## config.mk

```make
export PLATFORM = asap7
export DESIGN_NAME = m_serial_adder
export DESIGN_NICKNAME = d
export VERILOG_FILES = /design/src/rtl/m_serial_adder.sv
export SDC_FILE = /design/constraint.sdc
export NUM_CORES = 1
export LEC_CHECK = 0
export BUFFER_PORTS_ARGS = -buffer_cell BUFx2_ASAP7_75t_R
export CELL_PAD_IN_SITES_DETAIL_PLACEMENT = 0
export CELL_PAD_IN_SITES_GLOBAL_PLACEMENT = 1
export CORE_MARGIN = 1.5
export CORE_UTILIZATION = 30
export CORNER = BC
export CTS_BUF_LIST = BUFx2_ASAP7_75t_R
export DETAILED_ROUTE_END_ITERATION = 10
export GPL_ROUTABILITY_DRIVEN = 1
export PLACE_DENSITY = 0.62
export SYNTH_ARGS = -nofsm -noshare
export SYNTH_HDL_FRONTEND = slang
export SYNTH_SLANG_ARGS = --single-unit
```

## constraint.sdc

```tcl
# times in ps, capacitances in fF
create_clock -name w_clk -period 405 [get_ports w_clk]
set_clock_uncertainty 15 [all_clocks]
set_input_delay 40.5 -clock w_clk [delete_from_list [all_inputs] [get_ports w_clk]]
set_output_delay 40.5 -clock w_clk [all_outputs]
set_load 0.5 [all_outputs]
```

## src/rtl/m_serial_adder.sv

```systemverilog
// Digit-serial adder/subtractor: DIGIT bits of A+/-B per clock, one carry register between digits.
// Latency: accept at edge k, w_valid pulses in the cycle after edge k+N (N=WIDTH/DIGIT); one op per N+1 cycles.
// Backpressure: w_ready is low during RUN and w_start is ignored there. Optional w_ovf output via `SERIAL_ADDER_OVF_EN.
module m_serial_adder #(
    parameter int WIDTH = 32,
    parameter int DIGIT = 4
) (
    input  logic             w_clk,
    input  logic             w_rst,
    input  logic             w_start,
    output logic             w_ready,
    input  logic [WIDTH-1:0] w_a,
    input  logic [WIDTH-1:0] w_b,
    input  logic             w_cin,
    input  logic             w_sub,
    output logic [WIDTH-1:0] w_s,
    output logic             w_cout,
`ifdef SERIAL_ADDER_OVF_EN
    output logic             w_ovf,
`endif
    output logic             w_valid
);

    localparam int N  = WIDTH / DIGIT;
    localparam int CW = (N > 1) ? $clog2(N) : 1;

    typedef enum logic [1:0] {
        IDLE = 2'd0,
        RUN  = 2'd1,
        DONE = 2'd2
    } state_t;

    state_t            state_q, state_d;
    logic [WIDTH-1:0]  a_q, b_q, s_q;
    logic              carry_q, cout_q;
    logic [CW-1:0]     cnt_q;
    logic [31:0]       base;
    logic [DIGIT-1:0]  a_dig, b_dig, sum_d;
    logic              c_out;
    logic              accept, last;
`ifdef SERIAL_ADDER_OVF_EN
    logic              c_msb;
    logic              ovf_q;
`endif

    assign w_ready = (state_q != RUN);
    assign w_valid = (state_q == DONE);
    assign accept  = w_ready && w_start;
    assign last    = (cnt_q == CW'(N - 1));
    assign base    = 32'(cnt_q) * 32'(DIGIT);
    assign a_dig   = a_q[base +: DIGIT];
    assign b_dig   = b_q[base +: DIGIT];
    assign w_s     = s_q;
    assign w_cout  = cout_q;
`ifdef SERIAL_ADDER_OVF_EN
    assign w_ovf   = ovf_q;
`endif

    // DIGIT-wide ripple; the carry into the top bit is kept for the signed overflow flag
    always_comb begin
        logic c;
        c     = carry_q;
        sum_d = '0;
`ifdef SERIAL_ADDER_OVF_EN
        c_msb = 1'b0;
`endif
        for (int i = 0; i < DIGIT; i++) begin
`ifdef SERIAL_ADDER_OVF_EN
            c_msb = c;
`endif
            sum_d[i] = a_dig[i] ^ b_dig[i] ^ c;
            c        = (a_dig[i] & b_dig[i]) | (c & (a_dig[i] ^ b_dig[i]));
        end
        c_out = c;
    end

    always_ff @(posedge w_clk or posedge w_rst) begin
        if (w_rst) begin
            state_q <= IDLE;
        end else begin
            state_q <= state_d;
        end
    end

    always_comb begin
        state_d = state_q;
        case (state_q)
            IDLE:    if (w_start) state_d = RUN;
            RUN:     if (last) state_d = DONE;
            DONE:    state_d = w_start ? RUN : IDLE;
            default: state_d = IDLE;
        endcase
    end

    // Subtraction is A + ~B + ~borrow, so the final carry reads as "no borrow"
    always_ff @(posedge w_clk or posedge w_rst) begin
        if (w_rst) begin
            a_q     <= '0;
            b_q     <= '0;
            s_q     <= '0;
            carry_q <= 1'b0;
            cout_q  <= 1'b0;
            cnt_q   <= '0;
`ifdef SERIAL_ADDER_OVF_EN
            ovf_q   <= 1'b0;
`endif
        end else if (accept) begin
            a_q     <= w_a;
            b_q     <= w_sub ? ~w_b : w_b;
            carry_q <= w_cin ^ w_sub;
            cnt_q   <= '0;
        end else if (state_q == RUN) begin
            s_q[base +: DIGIT] <= sum_d;
            carry_q            <= c_out;
            if (last) begin
                cnt_q  <= '0;
                cout_q <= c_out;
`ifdef SERIAL_ADDER_OVF_EN
                ovf_q  <= c_out ^ c_msb;
`endif
            end else begin
                cnt_q <= cnt_q + CW'(1);
            end
        end
    end

endmodule
```

After elaboration in Yosys (flattened, before gate mapping)
Cells that the tools add are included.
{"block": "op_classes", "n_addsub": 2, "n_eq_ne": 6, "shifts": 4, "n_mux": 11, "bitwise": 23, "reduce_logical": 6}
{"op": "$shiftx 32x6->4", "n": 2}
{"op": "$neg 5->34", "n": 1}
{"op": "$shift 4x34->32 const A", "n": 1}
{"op": "$shiftx 4x34->32", "n": 1}
{"op": "$bwmux 32", "n": 1}
{"op": "$mux 32", "n": 1}
{"op": "$not 32->32", "n": 1}
{"op": "$mux 3", "n": 3}
{"op": "$xor 1x1->1", "n": 9}
{"op": "$and 1x1->1", "n": 8}
{"op": "$pmux 2 s3", "n": 1}
{"op": "$mux 2", "n": 2}
{"op": "$ne 2x2->1 const B", "n": 2}
{"op": "$or 1x1->1", "n": 4}
{"op": "$reduce_and 2->1", "n": 2}
{"op": "$add 3x1->3 const B", "n": 1}
{"op": "$eq 3x3->1 const B", "n": 1}
{"op": "$mux 1", "n": 3}
{"op": "$reduce_and 3->1", "n": 1}
{"op": "$eq 2x1->1 const B", "n": 1}
{"op": "$eq 2x2->1 const B", "n": 1}
{"op": "$logic_not 2->1", "n": 1}
{"op": "$ne 2x1->1 const B", "n": 1}
{"op": "$reduce_bool 2->1", "n": 1}
{"op": "other kinds (2)", "n": 2}
{"block": "word_totals", "regBits": 103, "inputBits": 69, "wordCells": 59}

Longest topological paths before layout
Gate-level depths: netlist of the first run.
{"block": "logic_depth", "word_depth": 12, "ltp_mapped": 14, "depth_no_buf": 12}

Worst setup path after synthesis of the first run
OpenSTA, ideal clock, no wires.
{"block": "synth_path", "kind": "register to register", "start": "register cnt_q[0]", "end": "register s_q[11], in the netlist w_s[11]", "setup_time_ps": 14.7, "arrival_time_ps": 311.7, "t_required_ps": 375.3, "path_slack_ps": 63.6, "path_stages_with_launch": 15, "n_path_buf": 2, "synth_period_minus_slack_ps": 341.4, "path_cell_list": "DFFASRHQNx1 -> BUFx6f -> INVx2 -> BUFx3 -> OR3x1 -> OA211x2 -> AO21x1 -> FAx1 -> FAx1 -> INVx1 -> FAx1 -> INVx1 -> FAx1 -> INVx1 -> OA21x2"}
{"block": "synth_via", "elab_chain_cells": 11, "word_cells_on_any_way": 23, "classes_between": "1 x add/sub; 4 x shift; 1 x mux; 17 x bitwise"}
{"element": "start, declared", "line": "36", "source": "logic [CW-1:0] cnt_q;"}
{"element": "start signal, assigned", "line": "122", "source": "cnt_q <= cnt_q + CW'(1);"}
{"element": "$shiftx 32x6->4, on equally long branches", "line": "51, 52"}
{"element": "$xor 1x1->1", "line": "71, 72"}
{"element": "$and 1x1->1", "line": "72", "source": "c = (a_dig[i] & b_dig[i]) | (c & (a_dig[i] ^ b_dig[i]));"}
{"element": "$or 1x1->1", "line": "72"}
{"element": "$and 1x1->1", "line": "72"}
{"element": "$or 1x1->1", "line": "72"}
{"element": "$and 1x1->1", "line": "72"}
{"element": "$or 1x1->1", "line": "72"}
{"element": "$xor 1x1->1", "line": "71", "source": "sum_d[i] = a_dig[i] ^ b_dig[i] ^ c;"}
{"element": "$shiftx 4x34->32", "line": "113", "source": "s_q[base +: DIGIT] <= sum_d;"}
{"element": "$bwmux 32 *", "line": "113"}
{"element": "end signal, assigned by index", "line": "113"}
{"element": "end, declared", "line": "34", "source": "logic [WIDTH-1:0] a_q, b_q, s_q;"}
Every way passes the cells marked *; elsewhere a longest branch is shown, timed or not.
A chain may end at the register's enable or synchronous reset.

Worst setup path after layout of the first run
{"block": "layout_path", "start": "register cnt_q[1]", "end": "register s_q[23], in the netlist w_s[23]"}
The elaborated chain is that of the path after synthesis.

==> results of run 1 <==
-- kinds of logic (layout without fill, tap and decap cells) --
kind of cell,Yosys count,in the layout,synth area share
simple gates,154,154,0.170
compound gates,146,146,0.195
flops,103,103,0.485
buf+inv,99,292,0.0729
xor+xnor,33,33,0.0658
fa+ha+maj,4,4,0.0102
other cells,1,103,0.000544
-- critical path, cell delays in order, from the launching register on --
cell         delay [ps]
DFFASRHQNx1          58
BUFx3                32
AND2x2               20
AO21x1               16
OR2x2                16
AO22x1               23
FAx1                 24
FAx1                 19
INVx1                15
FAx1                 14
INVx1                14
FAx1                 44
INVx1                29
OA21x2               23
-- layout by cell type (no fill, tap or decap), types with 2 or more instances in the layout --
cell and n:
AND2x2 13, AND3x1 3, AO21x1 12, AO21x2 2
AO222x2 3, AOI22x1 2, BUFx2 213, BUFx3 10
BUFx6f 2, DFFASRHQNx1 103, FAx1 4, INVx1 56
INVx2 6, INVx4 2, INVx5 3, NAND2x1 105
NOR2x1 4, OA211x2 13, OA21x2 101, OA222x2 2
OAI21x1 6, OR2x2 9, OR3x1 10, OR4x1 7
OR5x1 2, TIEHIx1 103, XOR2x2 32
-- registers in the layout, summed over array words and instances, names as in the netlist --
signal	cells
w_cout	1
b_q	32
w_s	32
cnt_q	3
carry_q	1
a_q	32
state_q	2
-- where the power goes --
group	total [mW]	switching, mW	internal (mW)
Sequential	0.839	0.157	0.682
Combinational	1.30	0.639	0.665
Clock	0.177	0.136	0.0418
Total	2.32	0.931	1.39
-- metrics by stage --
stage / power [mW] / hold WS, ps / worst slack [ps] / util / std cells
after floorplan: 1.92 / 27.8 / 63.6 / - / 642
after global placement: 2.14 / 33.1 / 38.0 / 0.356 / 838
after detailed placement: 2.15 / 32.8 / 33.4 / 0.356 / 838
after CTS: 2.34 / 0.0158 / 26.3 / 0.386 / 948
after global routing: 2.42 / 0.183 / 9.44 / 0.388 / 955
final: 2.32 / 6.37 / 26.6 / 0.388 / 955
-- per-layer routing --
| layer | GRT usage | share of wire |
|---|---|---|
| M2 | 0.142 | 0.43 |
| M3 | 0.111 | 0.47 |
| M4 | 0.0186 | 0.071 |
| M5 | 0.0155 | 0.035 |
| M6 | 0 | 0 |
| M7 | 0 | 0 |
-- final timing paths --
kind | cells after the start | slack, ps | to | from
worst max-delay path | 13 | 27 | w_s[23]$_DFFE_PP0P_ | cnt_q[1]$_DFFE_PP0P_
worst min-delay path | 4 | 6 | a_q[17]$_DFFE_PP0P_ | w_a[17]
worst max register to register | 13 | 27 | w_s[23]$_DFFE_PP0P_ | cnt_q[1]$_DFFE_PP0P_
worst min register to register | 2 | 35 | b_q[27]$_DFFE_PP0P_ | b_q[27]$_DFFE_PP0P_
max in group asynchronous | 5 | 245 | a_q[2]$_DFFE_PP0P_ | w_rst
min in group asynchronous | 4 | 12 | a_q[17]$_DFFE_PP0P_ | w_rst
-- repair_timing --
| item | in CTS | in global routing |
|---|---|---|
| hold buffers | 94 | 7 |
| setup buffers | 0 | 0 |
| endpoints found under the hold margin | 73 | 7 |
-- area by class of cell --
| class | instances | share of cell area |
|---|---|---|
| well taps | 120 | 0.0341 |
| inverters | 60 | 0.0265 |
| flip-flops and latches | 103 | 0.381 |
| clock inverters | 7 | 0.00555 |
| repair buffers | 216 | 0.156 |
| tie cells | 103 | 0.0439 |
| multi-input cells | 337 | 0.346 |
| clock buffers | 9 | 0.00640 |
==> reports/metrics.cfg, run 1 <==
[clock_network]
cts-root-buf=BUFx2
cts_buffers=9
cts.sinks=103
htree_levels=3
clock_latency_ps=54
cts_buffer_depth=2
path_clk_slew_ps=39
cts_resized=0
cts_tree=done

[outcome]
outcome=completed

[yosys]
synth_seq_cells=103
synthDistinctLibCells=33
synth.top_cell.area_share=0.485
synthTopCellsByCount=105 x NAND2x1, 103 x DFFASRHQNx1, 101 x OA21x2
syn_avg_cell_area_um2=0.149
yosysTopAreaCell=DFFASRHQNx1
ys_seq_area_frac=0.485
yosysMostFrequentCell=NAND2x1
async_reset_ff_frac=1.00
ys_top_cells_by_area=DFFASRHQNx1 49%, OA21x2 13%, NAND2x1 11%
yosysWarnings=1
postSynthCellCount=540
syn_area_um2=80.4
ys.flop_type=DFFASRHQNx1

[drt]
drc=0
m3_length_um=833
drt-pass1-iter-count=3
wl_per_cell_um=1.87
antenna_left=0
first_iter_violations=203
dr_total_vias=5703
wl_m2_um=759
viasPerCell=5.97
routed-wl-m4_um=127
drt-total-wl_um=1780

[flow_run]
cap_violations=0

[grt]
gr-total-overflow=0
gr-usage-all-layers=0.0584
grt_max_degree=61
grt_pass1_wl_um=2800
grt_pass1_vias=5435

[timing]
finalSetupTns_ps=0
finalCritPeriodShare=0.934
fin_crit_ps=378
fmaxAchievable_mhz=2640
drv_slew=0
relSlewSlack=0.476
setup_violations=0
rsz0062_at_grt=false
worstMarginPinSlew_ps=168
hold_viol=0

[pwr]
p_per_area_mw_per_mm2=22600
peakVddDrop_uv=7360
leakage_nw=51.8

[floorplanning]
rows=60
die_y_um=19.4
die_x_um=19.4
ios=104
coreArea_um2=264
die_area_um2=375
floorplan.initialDensity=0.304

[final_layout]
multi_input_area_um2=35.5
design_area_um2=103
num_antenna_cells=0
drive_gt1_frac=0.496
seq_area_um2=39.0
area_growth_pct=27.5
fillers=1335
nets=903

[placed_design]
dpl_cell_area_um2=93.9
dpl.hpwl_um=1360
port_buffers=103
place.gp.congestion=0.527

[worst_setup_path]
cp.arrival_ps=402
critPathRequiredTime_ps=429
start_kind=flop
crit_type=reg2reg
worstSetupEndpointType=flop
path_max_fanout=19

[worst_hold_path]
worstHoldPathType=in2reg

No activity file was read; power rests on OpenSTA's default activity.
==> run 2: changes to the inputs <==
--- a/config.mk
+++ b/config.mk
@@ -15,6 +15,7 @@
 export DETAILED_ROUTE_END_ITERATION = 10
 export GPL_ROUTABILITY_DRIVEN = 1
 export PLACE_DENSITY = 0.62
+export REMOVE_ABC_BUFFERS = 1
 export SYNTH_ARGS = -nofsm -noshare
 export SYNTH_HDL_FRONTEND = slang
 export SYNTH_SLANG_ARGS = --single-unit
==> reports/metrics.cfg, run 2 (same netlist as run 1, synthesis figures left out) <==
[grt]
gr-usage-all-layers=0.0583  ; -0.0000920
grt_use_m4=0.0180  ; -0.000628
use_m2=0.142  ; +0.000504
grt_pass1_wl_um=2800  ; about the same
grt_pass1_vias=5471  ; +0.66%
busiest_layer=M2
grt_max_degree=104  ; +70%
use_m3=0.109  ; -0.00256
gr-total-overflow=0  ; unchanged

[final_layout]
nets=900  ; -0.33%
num_antenna_cells=0  ; unchanged
drive_gt1_frac=0.494  ; -0.00182
area_growth_pct=27.2
mostFrequentLayoutCells=212 x BUFx2, 105 x NAND2x1, 103 x DFFASRHQNx1, 103 x TIEHIx1, 101 x OA21x2
fin_util=0.387  ; -0.000828
layout_commonest_cell=BUFx2

[drt]
wl_per_cell_um=1.86  ; -0.42%
m3_length_um=797  ; -4.3%
first_iter_violations=128  ; -37%
drc=0  ; unchanged
dr_total_vias=5732  ; +0.51%
routed-wl-m4_um=144  ; +13%
drt-total-wl_um=1770  ; -0.73%
drt-pass1-iter-count=4  ; +1
wl_m2_um=766  ; +0.92%
viasPerCell=6.02  ; +0.83%
antenna_left=0  ; unchanged

[timing]
setup_violations=0  ; unchanged
fmaxAchievable_mhz=2600  ; -1.5%
worstMarginPinSlew_ps=171  ; +3.45 ps
hold_viol=0  ; unchanged
hold_slack_ps=3.82  ; -2.55 ps
rsz0062_at_grt=false
drv_slew=0  ; unchanged
fin_crit_ps=384  ; +5.64 ps
relSlewSlack=0.466  ; -0.0108
finalWorstSetupSlack_ps=21.0  ; -5.64 ps
finalSetupTns_ps=0  ; unchanged
finalCritPeriodShare=0.948  ; +0.0139

[floorplanning]
die_y_um=19.4  ; unchanged
ios=104  ; unchanged
die_area_um2=375  ; unchanged
floorplan.initialDensity=0.304  ; unchanged
die_x_um=19.4  ; unchanged
coreArea_um2=264  ; unchanged
rows=60  ; unchanged

[pwr]
peakVddDrop_uv=8290  ; +13%
p_per_area_mw_per_mm2=22600  ; -0.14%
leakage_nw=51.6  ; -0.36%

[placed_design]
pre_cts_slack_ps=18.0  ; -15.4 ps
port_buffers=103  ; unchanged
place.gp.congestion=0.523  ; -0.76%
dpl.hpwl_um=1290  ; -5.2%

[worst_setup_path]
r2r-end=w_s[23]$_DFFE_PP0P_
path_max_fanout=21  ; +2
critPathRequiredTime_ps=429  ; about the same
rr_startpoint=cnt_q[1]$_DFFE_PP0P_
crit_type=reg2reg
cp_slowest_stage_delay_ps=53  ; -6 ps
worstSetupEndpointType=flop
crit_path_frequent_cell=FAx1
crit_family=buffers and inverters
cp_slowest_cell=DFFASRHQNx1
start_kind=flop
crit_buf_inv=5  ; +1
cp.arrival_ps=408  ; +6 ps
crit_chain=BUFx3 -> INVx3 -> AO21x1 -> OA211x2 -> AO21x1 -> FAx1 -> FAx1 -> INVx1 -> FAx1 -> INVx1 -> FAx1 -> INVx1 -> OA21x2
reg2reg_depth=13  ; unchanged
r2r_slack_ps=21  ; -6 ps

[clock_network]
cts_buffer_depth=2  ; unchanged
path_clk_slew_ps=37  ; about the same
cts-root-buf=BUFx2
cts_tree=done
clock_latency_ps=54  ; about the same
cts_buffers=9  ; unchanged
htree_levels=3  ; unchanged
cts.sinks=103  ; unchanged

[outcome]
outcome=completed

[flow_run]
cap_violations=0  ; unchanged

[worst_hold_path]
worstHoldPathType=in2async

-- run 2: cell types whose count changed in the layout (fill, tap and decap cells not counted), sizes merged --
cell,before,now
INV,67,66
BUF,225,223
-- run 2: through the flow --
step	power [mW]	instance area, um2	cells
final	2.31	102	952
after detailed placement	2.13	93.7	835
after global routing	2.42	102	952
after CTS	2.32	102	947
after global placement	2.13	93.7	835
after floorplan	1.90	81.7	603
-- run 2: what timing repair did --
item                                   in CTS  in global routing
setup endpoints to repair                   0                  7
endpoints found under the hold margin      65                  3
gates resized for setup                     0                  1
hold buffers                               96                  3
setup buffers                               0                  2
-- run 2: cell type report --
| class | count | area [um2] |
|---|---|---|
| sequential | 103 | 39.0 |
| inverter | 60 | 2.73 |
| fill | 1352 | 162 |
| tie | 103 | 4.51 |
| multi-input combinational | 337 | 35.5 |
| clock buffer | 10 | 0.729 |
| timing repair buffer | 213 | 15.9 |
| tap | 120 | 3.50 |
| clock inverter | 6 | 0.437 |
-- run 2: worst max path at each step --
stage | startpoint | to | slack (ps) | cells after the start
6_report | cnt_q[1]$_DFFE_PP0P_ | w_s[23]$_DFFE_PP0P_ | 21 | 13
5_1_grt | cnt_q[1]$_DFFE_PP0P_ | w_s[23]$_DFFE_PP0P_ | 3 | 13
4_1_cts | cnt_q[1]$_DFFE_PP0P_ | w_s[23]$_DFFE_PP0P_ | 11 | 13
3_5_place_dp | cnt_q[1]$_DFFE_PP0P_ | w_s[11]$_DFFE_PP0P_ | 18 | 13
3_3_place_gp | cnt_q[1]$_DFFE_PP0P_ | w_s[23]$_DFFE_PP0P_ | 24 | 13
2_1_floorplan | state_q[0]$_DFFE_PP0P_ | b_q[0]$_DFFE_PP0P_ | -75 | 3
-- run 2: worst reg2reg max path, delay by kind of cell, from the launching register on --
| family | cells | stage delay, ps |
|---|---|---|
| buf+inv | 5 | 112 |
| fa+ha+maj | 4 | 103 |
| compound gates | 4 | 89 |
| flops | 1 | 53 |
-- run 2: power by group --
| part | total [mW] | internal [mW] | switching (mW) |
|---|---|---|---|
| combinational | 1.30 | 0.667 | 0.635 |
| sequential | 0.837 | 0.682 | 0.155 |
| clock | 0.173 | 0.0414 | 0.132 |
| total | 2.31 | 1.39 | 0.921 |
-- run 2: layer usage --
metal,vias up,part of all wire
M7,-,0
M5,2,0.034
M1,2201,-
M4,51,0.081
M2,3189,0.43
M3,289,0.45
M6,0,0
==> run 3: changes to the inputs <==
--- a/config.mk
+++ b/config.mk
@@ -16,6 +16,7 @@
 export GPL_ROUTABILITY_DRIVEN = 1
 export PLACE_DENSITY = 0.62
 export REMOVE_ABC_BUFFERS = 1
+export SETUP_SLACK_MARGIN = 30.0
 export SYNTH_ARGS = -nofsm -noshare
 export SYNTH_HDL_FRONTEND = slang
 export SYNTH_SLANG_ARGS = --single-unit
==> constraint.sdc (replaced) <==
# times in ps, capacitances in fF
create_clock -name w_clk -period 490 [get_ports w_clk]
set_clock_uncertainty 15 [all_clocks]
set_input_delay 49 -clock w_clk [delete_from_list [all_inputs] [get_ports w_clk]]
set_output_delay 49 -clock w_clk [all_outputs]
set_load 0.5 [all_outputs]
==> reports/metrics.cfg, run 3 (same netlist as run 1, synthesis figures left out) <==
[outcome]
outcome=completed

[grt]
grt_pass1_vias=5190  ; -5.1%
gr-total-overflow=0  ; unchanged
grt_pass1_wl_um=2700  ; -3.6%
gr-usage-all-layers=0.0565  ; -0.00177
grt_max_degree=68  ; -35%

[worst_setup_path]
path_max_fanout=13  ; -38%
start_kind=flop
crit_type=reg2reg
worstSetupEndpointType=flop
cp.arrival_ps=434  ; +26 ps
critPathRequiredTime_ps=513  ; +84 ps

[drt]
drc=0  ; unchanged
drt-total-wl_um=1750  ; -1.2%
wl_per_cell_um=1.93  ; +3.7%
dr_total_vias=5493  ; -4.2%
viasPerCell=6.06  ; +0.58%
antenna_left=0  ; unchanged
first_iter_violations=136  ; +6.3%
drt-pass1-iter-count=3  ; -1

[placed_design]
dpl.cell_count=832  ; -0.36%
port_buffers=103  ; unchanged
dpl.hpwl_um=1290  ; about the same
place.gp.congestion=0.519  ; -0.82%

[final_layout]
fillers=1282  ; -5.2%
area_growth_pct=23.0
num_antenna_cells=0  ; unchanged
drive_gt1_frac=0.465  ; -0.0289
layout_commonest_cell=BUFx2
seq_area_um2=39.0  ; unchanged
nets=855  ; -5.0%
multi_input_area_um2=35.5  ; unchanged
instances_no_fill=907  ; -4.7%
mostFrequentLayoutCells=173 x BUFx2, 105 x NAND2x1, 103 x DFFASRHQNx1, 103 x TIEHIx1, 101 x OA21x2
fin_util=0.374  ; -0.0129

[clock_network]
cts.sinks=103  ; unchanged
path_clk_slew_ps=34  ; -3 ps
cts_tree=done
clock_latency_ps=53  ; about the same
cts_resized=0  ; unchanged
cts_buffer_depth=2  ; unchanged
cts_buffers=9  ; unchanged
cts-root-buf=BUFx2
htree_levels=3  ; unchanged

[floorplanning]
die_y_um=19.4  ; unchanged
die_area_um2=375  ; unchanged
floorplan.initialDensity=0.304  ; unchanged
rows=60  ; unchanged
coreArea_um2=264  ; unchanged
die_x_um=19.4  ; unchanged
ios=104  ; unchanged

[timing]
fmaxAchievable_mhz=2430  ; -6.7%
worstMarginPinSlew_ps=177  ; +6.17 ps
finalCritPeriodShare=0.840  ; -0.108
relSlewSlack=0.446  ; -0.0193
setup_violations=0  ; unchanged
hold_slack_ps=5.04  ; +1.22 ps
drv_slew=0  ; unchanged
hold_viol=0  ; unchanged
finalSetupTns_ps=0  ; unchanged
rsz0062_at_grt=false
fin_crit_ps=411  ; +27.5 ps

[pwr]
totalPowerFinal_mw=1.89  ; -18%
leakage_nw=49.4  ; -4.3%
p_per_area_mw_per_mm2=19100  ; -15%
peakVddDrop_uv=5320  ; -36%

[worst_hold_path]
worstHoldPathType=in2reg

[flow_run]
cap_violations=0  ; unchanged

-- run 3: cell types whose count changed in the layout (fill, tap and decap cells not counted) --
cell,change
BUFx4f,+1
BUFx2,-39
INVx2,+1
BUFx3,-4
INVx3,-2
BUFx6f,-1
INVx4,-1
-- run 3: layer usage --
layer,routed length [um],vias to the layer above,GRT usage
M1,-,2111,-
M2,762,3070,0.138
M3,774,267,0.102
M4,149,45,0.0209
M5,62,0,0.0192
M6,0,0,0
M7,0,-,0
-- run 3: report_power, final --
group / internal, mW / total [mW] / switching, mW
clock network: 0.0366 / 0.142 / 0.105
logic: 0.539 / 1.05 / 0.512
registers: 0.564 / 0.700 / 0.136
-- run 3: critical path: stages, from the launching register on --
cell,delay (ps)
DFFASRHQNx1,76
NAND2x1,49
OA21x2,30
OA211x2,25
AO21x1,19
FAx1,22
FAx1,20
INVx1,15
FAx1,14
INVx1,14
FAx1,46
INVx1,28
OA21x2,23
-- run 3: cell type report --
| class | instances | area share |
|---|---|---|
| sequential | 103 | 0.395 |
| tie | 103 | 0.0456 |
| timing repair buffer | 168 | 0.126 |
| multi-input combinational | 337 | 0.359 |
| clock buffer | 12 | 0.00885 |
| inverter | 60 | 0.0274 |
| tap | 120 | 0.0354 |
| clock inverter | 4 | 0.00280 |
-- run 3: worst paths after layout --
check | startpoint | endpoint | slack (ps) | cells past startpoint
setup / recovery | cnt_q[1]$_DFFE_PP0P_ | w_s[7]$_DFFE_PP0P_ | 79 | 12
hold reg to reg | b_q[5]$_DFFE_PP0P_ | b_q[5]$_DFFE_PP0P_ | 34 | 2
hold / removal | w_a[11] | a_q[11]$_DFFE_PP0P_ | 5 | 3
max in group asynchronous | w_rst | carry_q$_DFFE_PP0P_ | 348 | 3
min in group asynchronous | w_rst | w_s[21]$_DFFE_PP0P_ | 8 | 2
setup reg to reg | cnt_q[1]$_DFFE_PP0P_ | w_s[7]$_DFFE_PP0P_ | 79 | 12
-- run 3: timing repair --
| item | in CTS | in global routing |
|---|---|---|
| hold endpoints to repair | 33 | 25 |
| setup buffers | 0 | 1 |
| setup endpoints to repair | 0 | 7 |
| hold buffers | 33 | 25 |
-- run 3: stage by stage --
step | worst slack (ps) | instance area, um2
floorplan | 9.94 | 81.7
global placement | 61.1 | 93.4
detailed placement | 53.7 | 93.4
CTS | 45.5 | 97.0
global route | 59.1 | 98.9
finish | 78.5 | 98.9
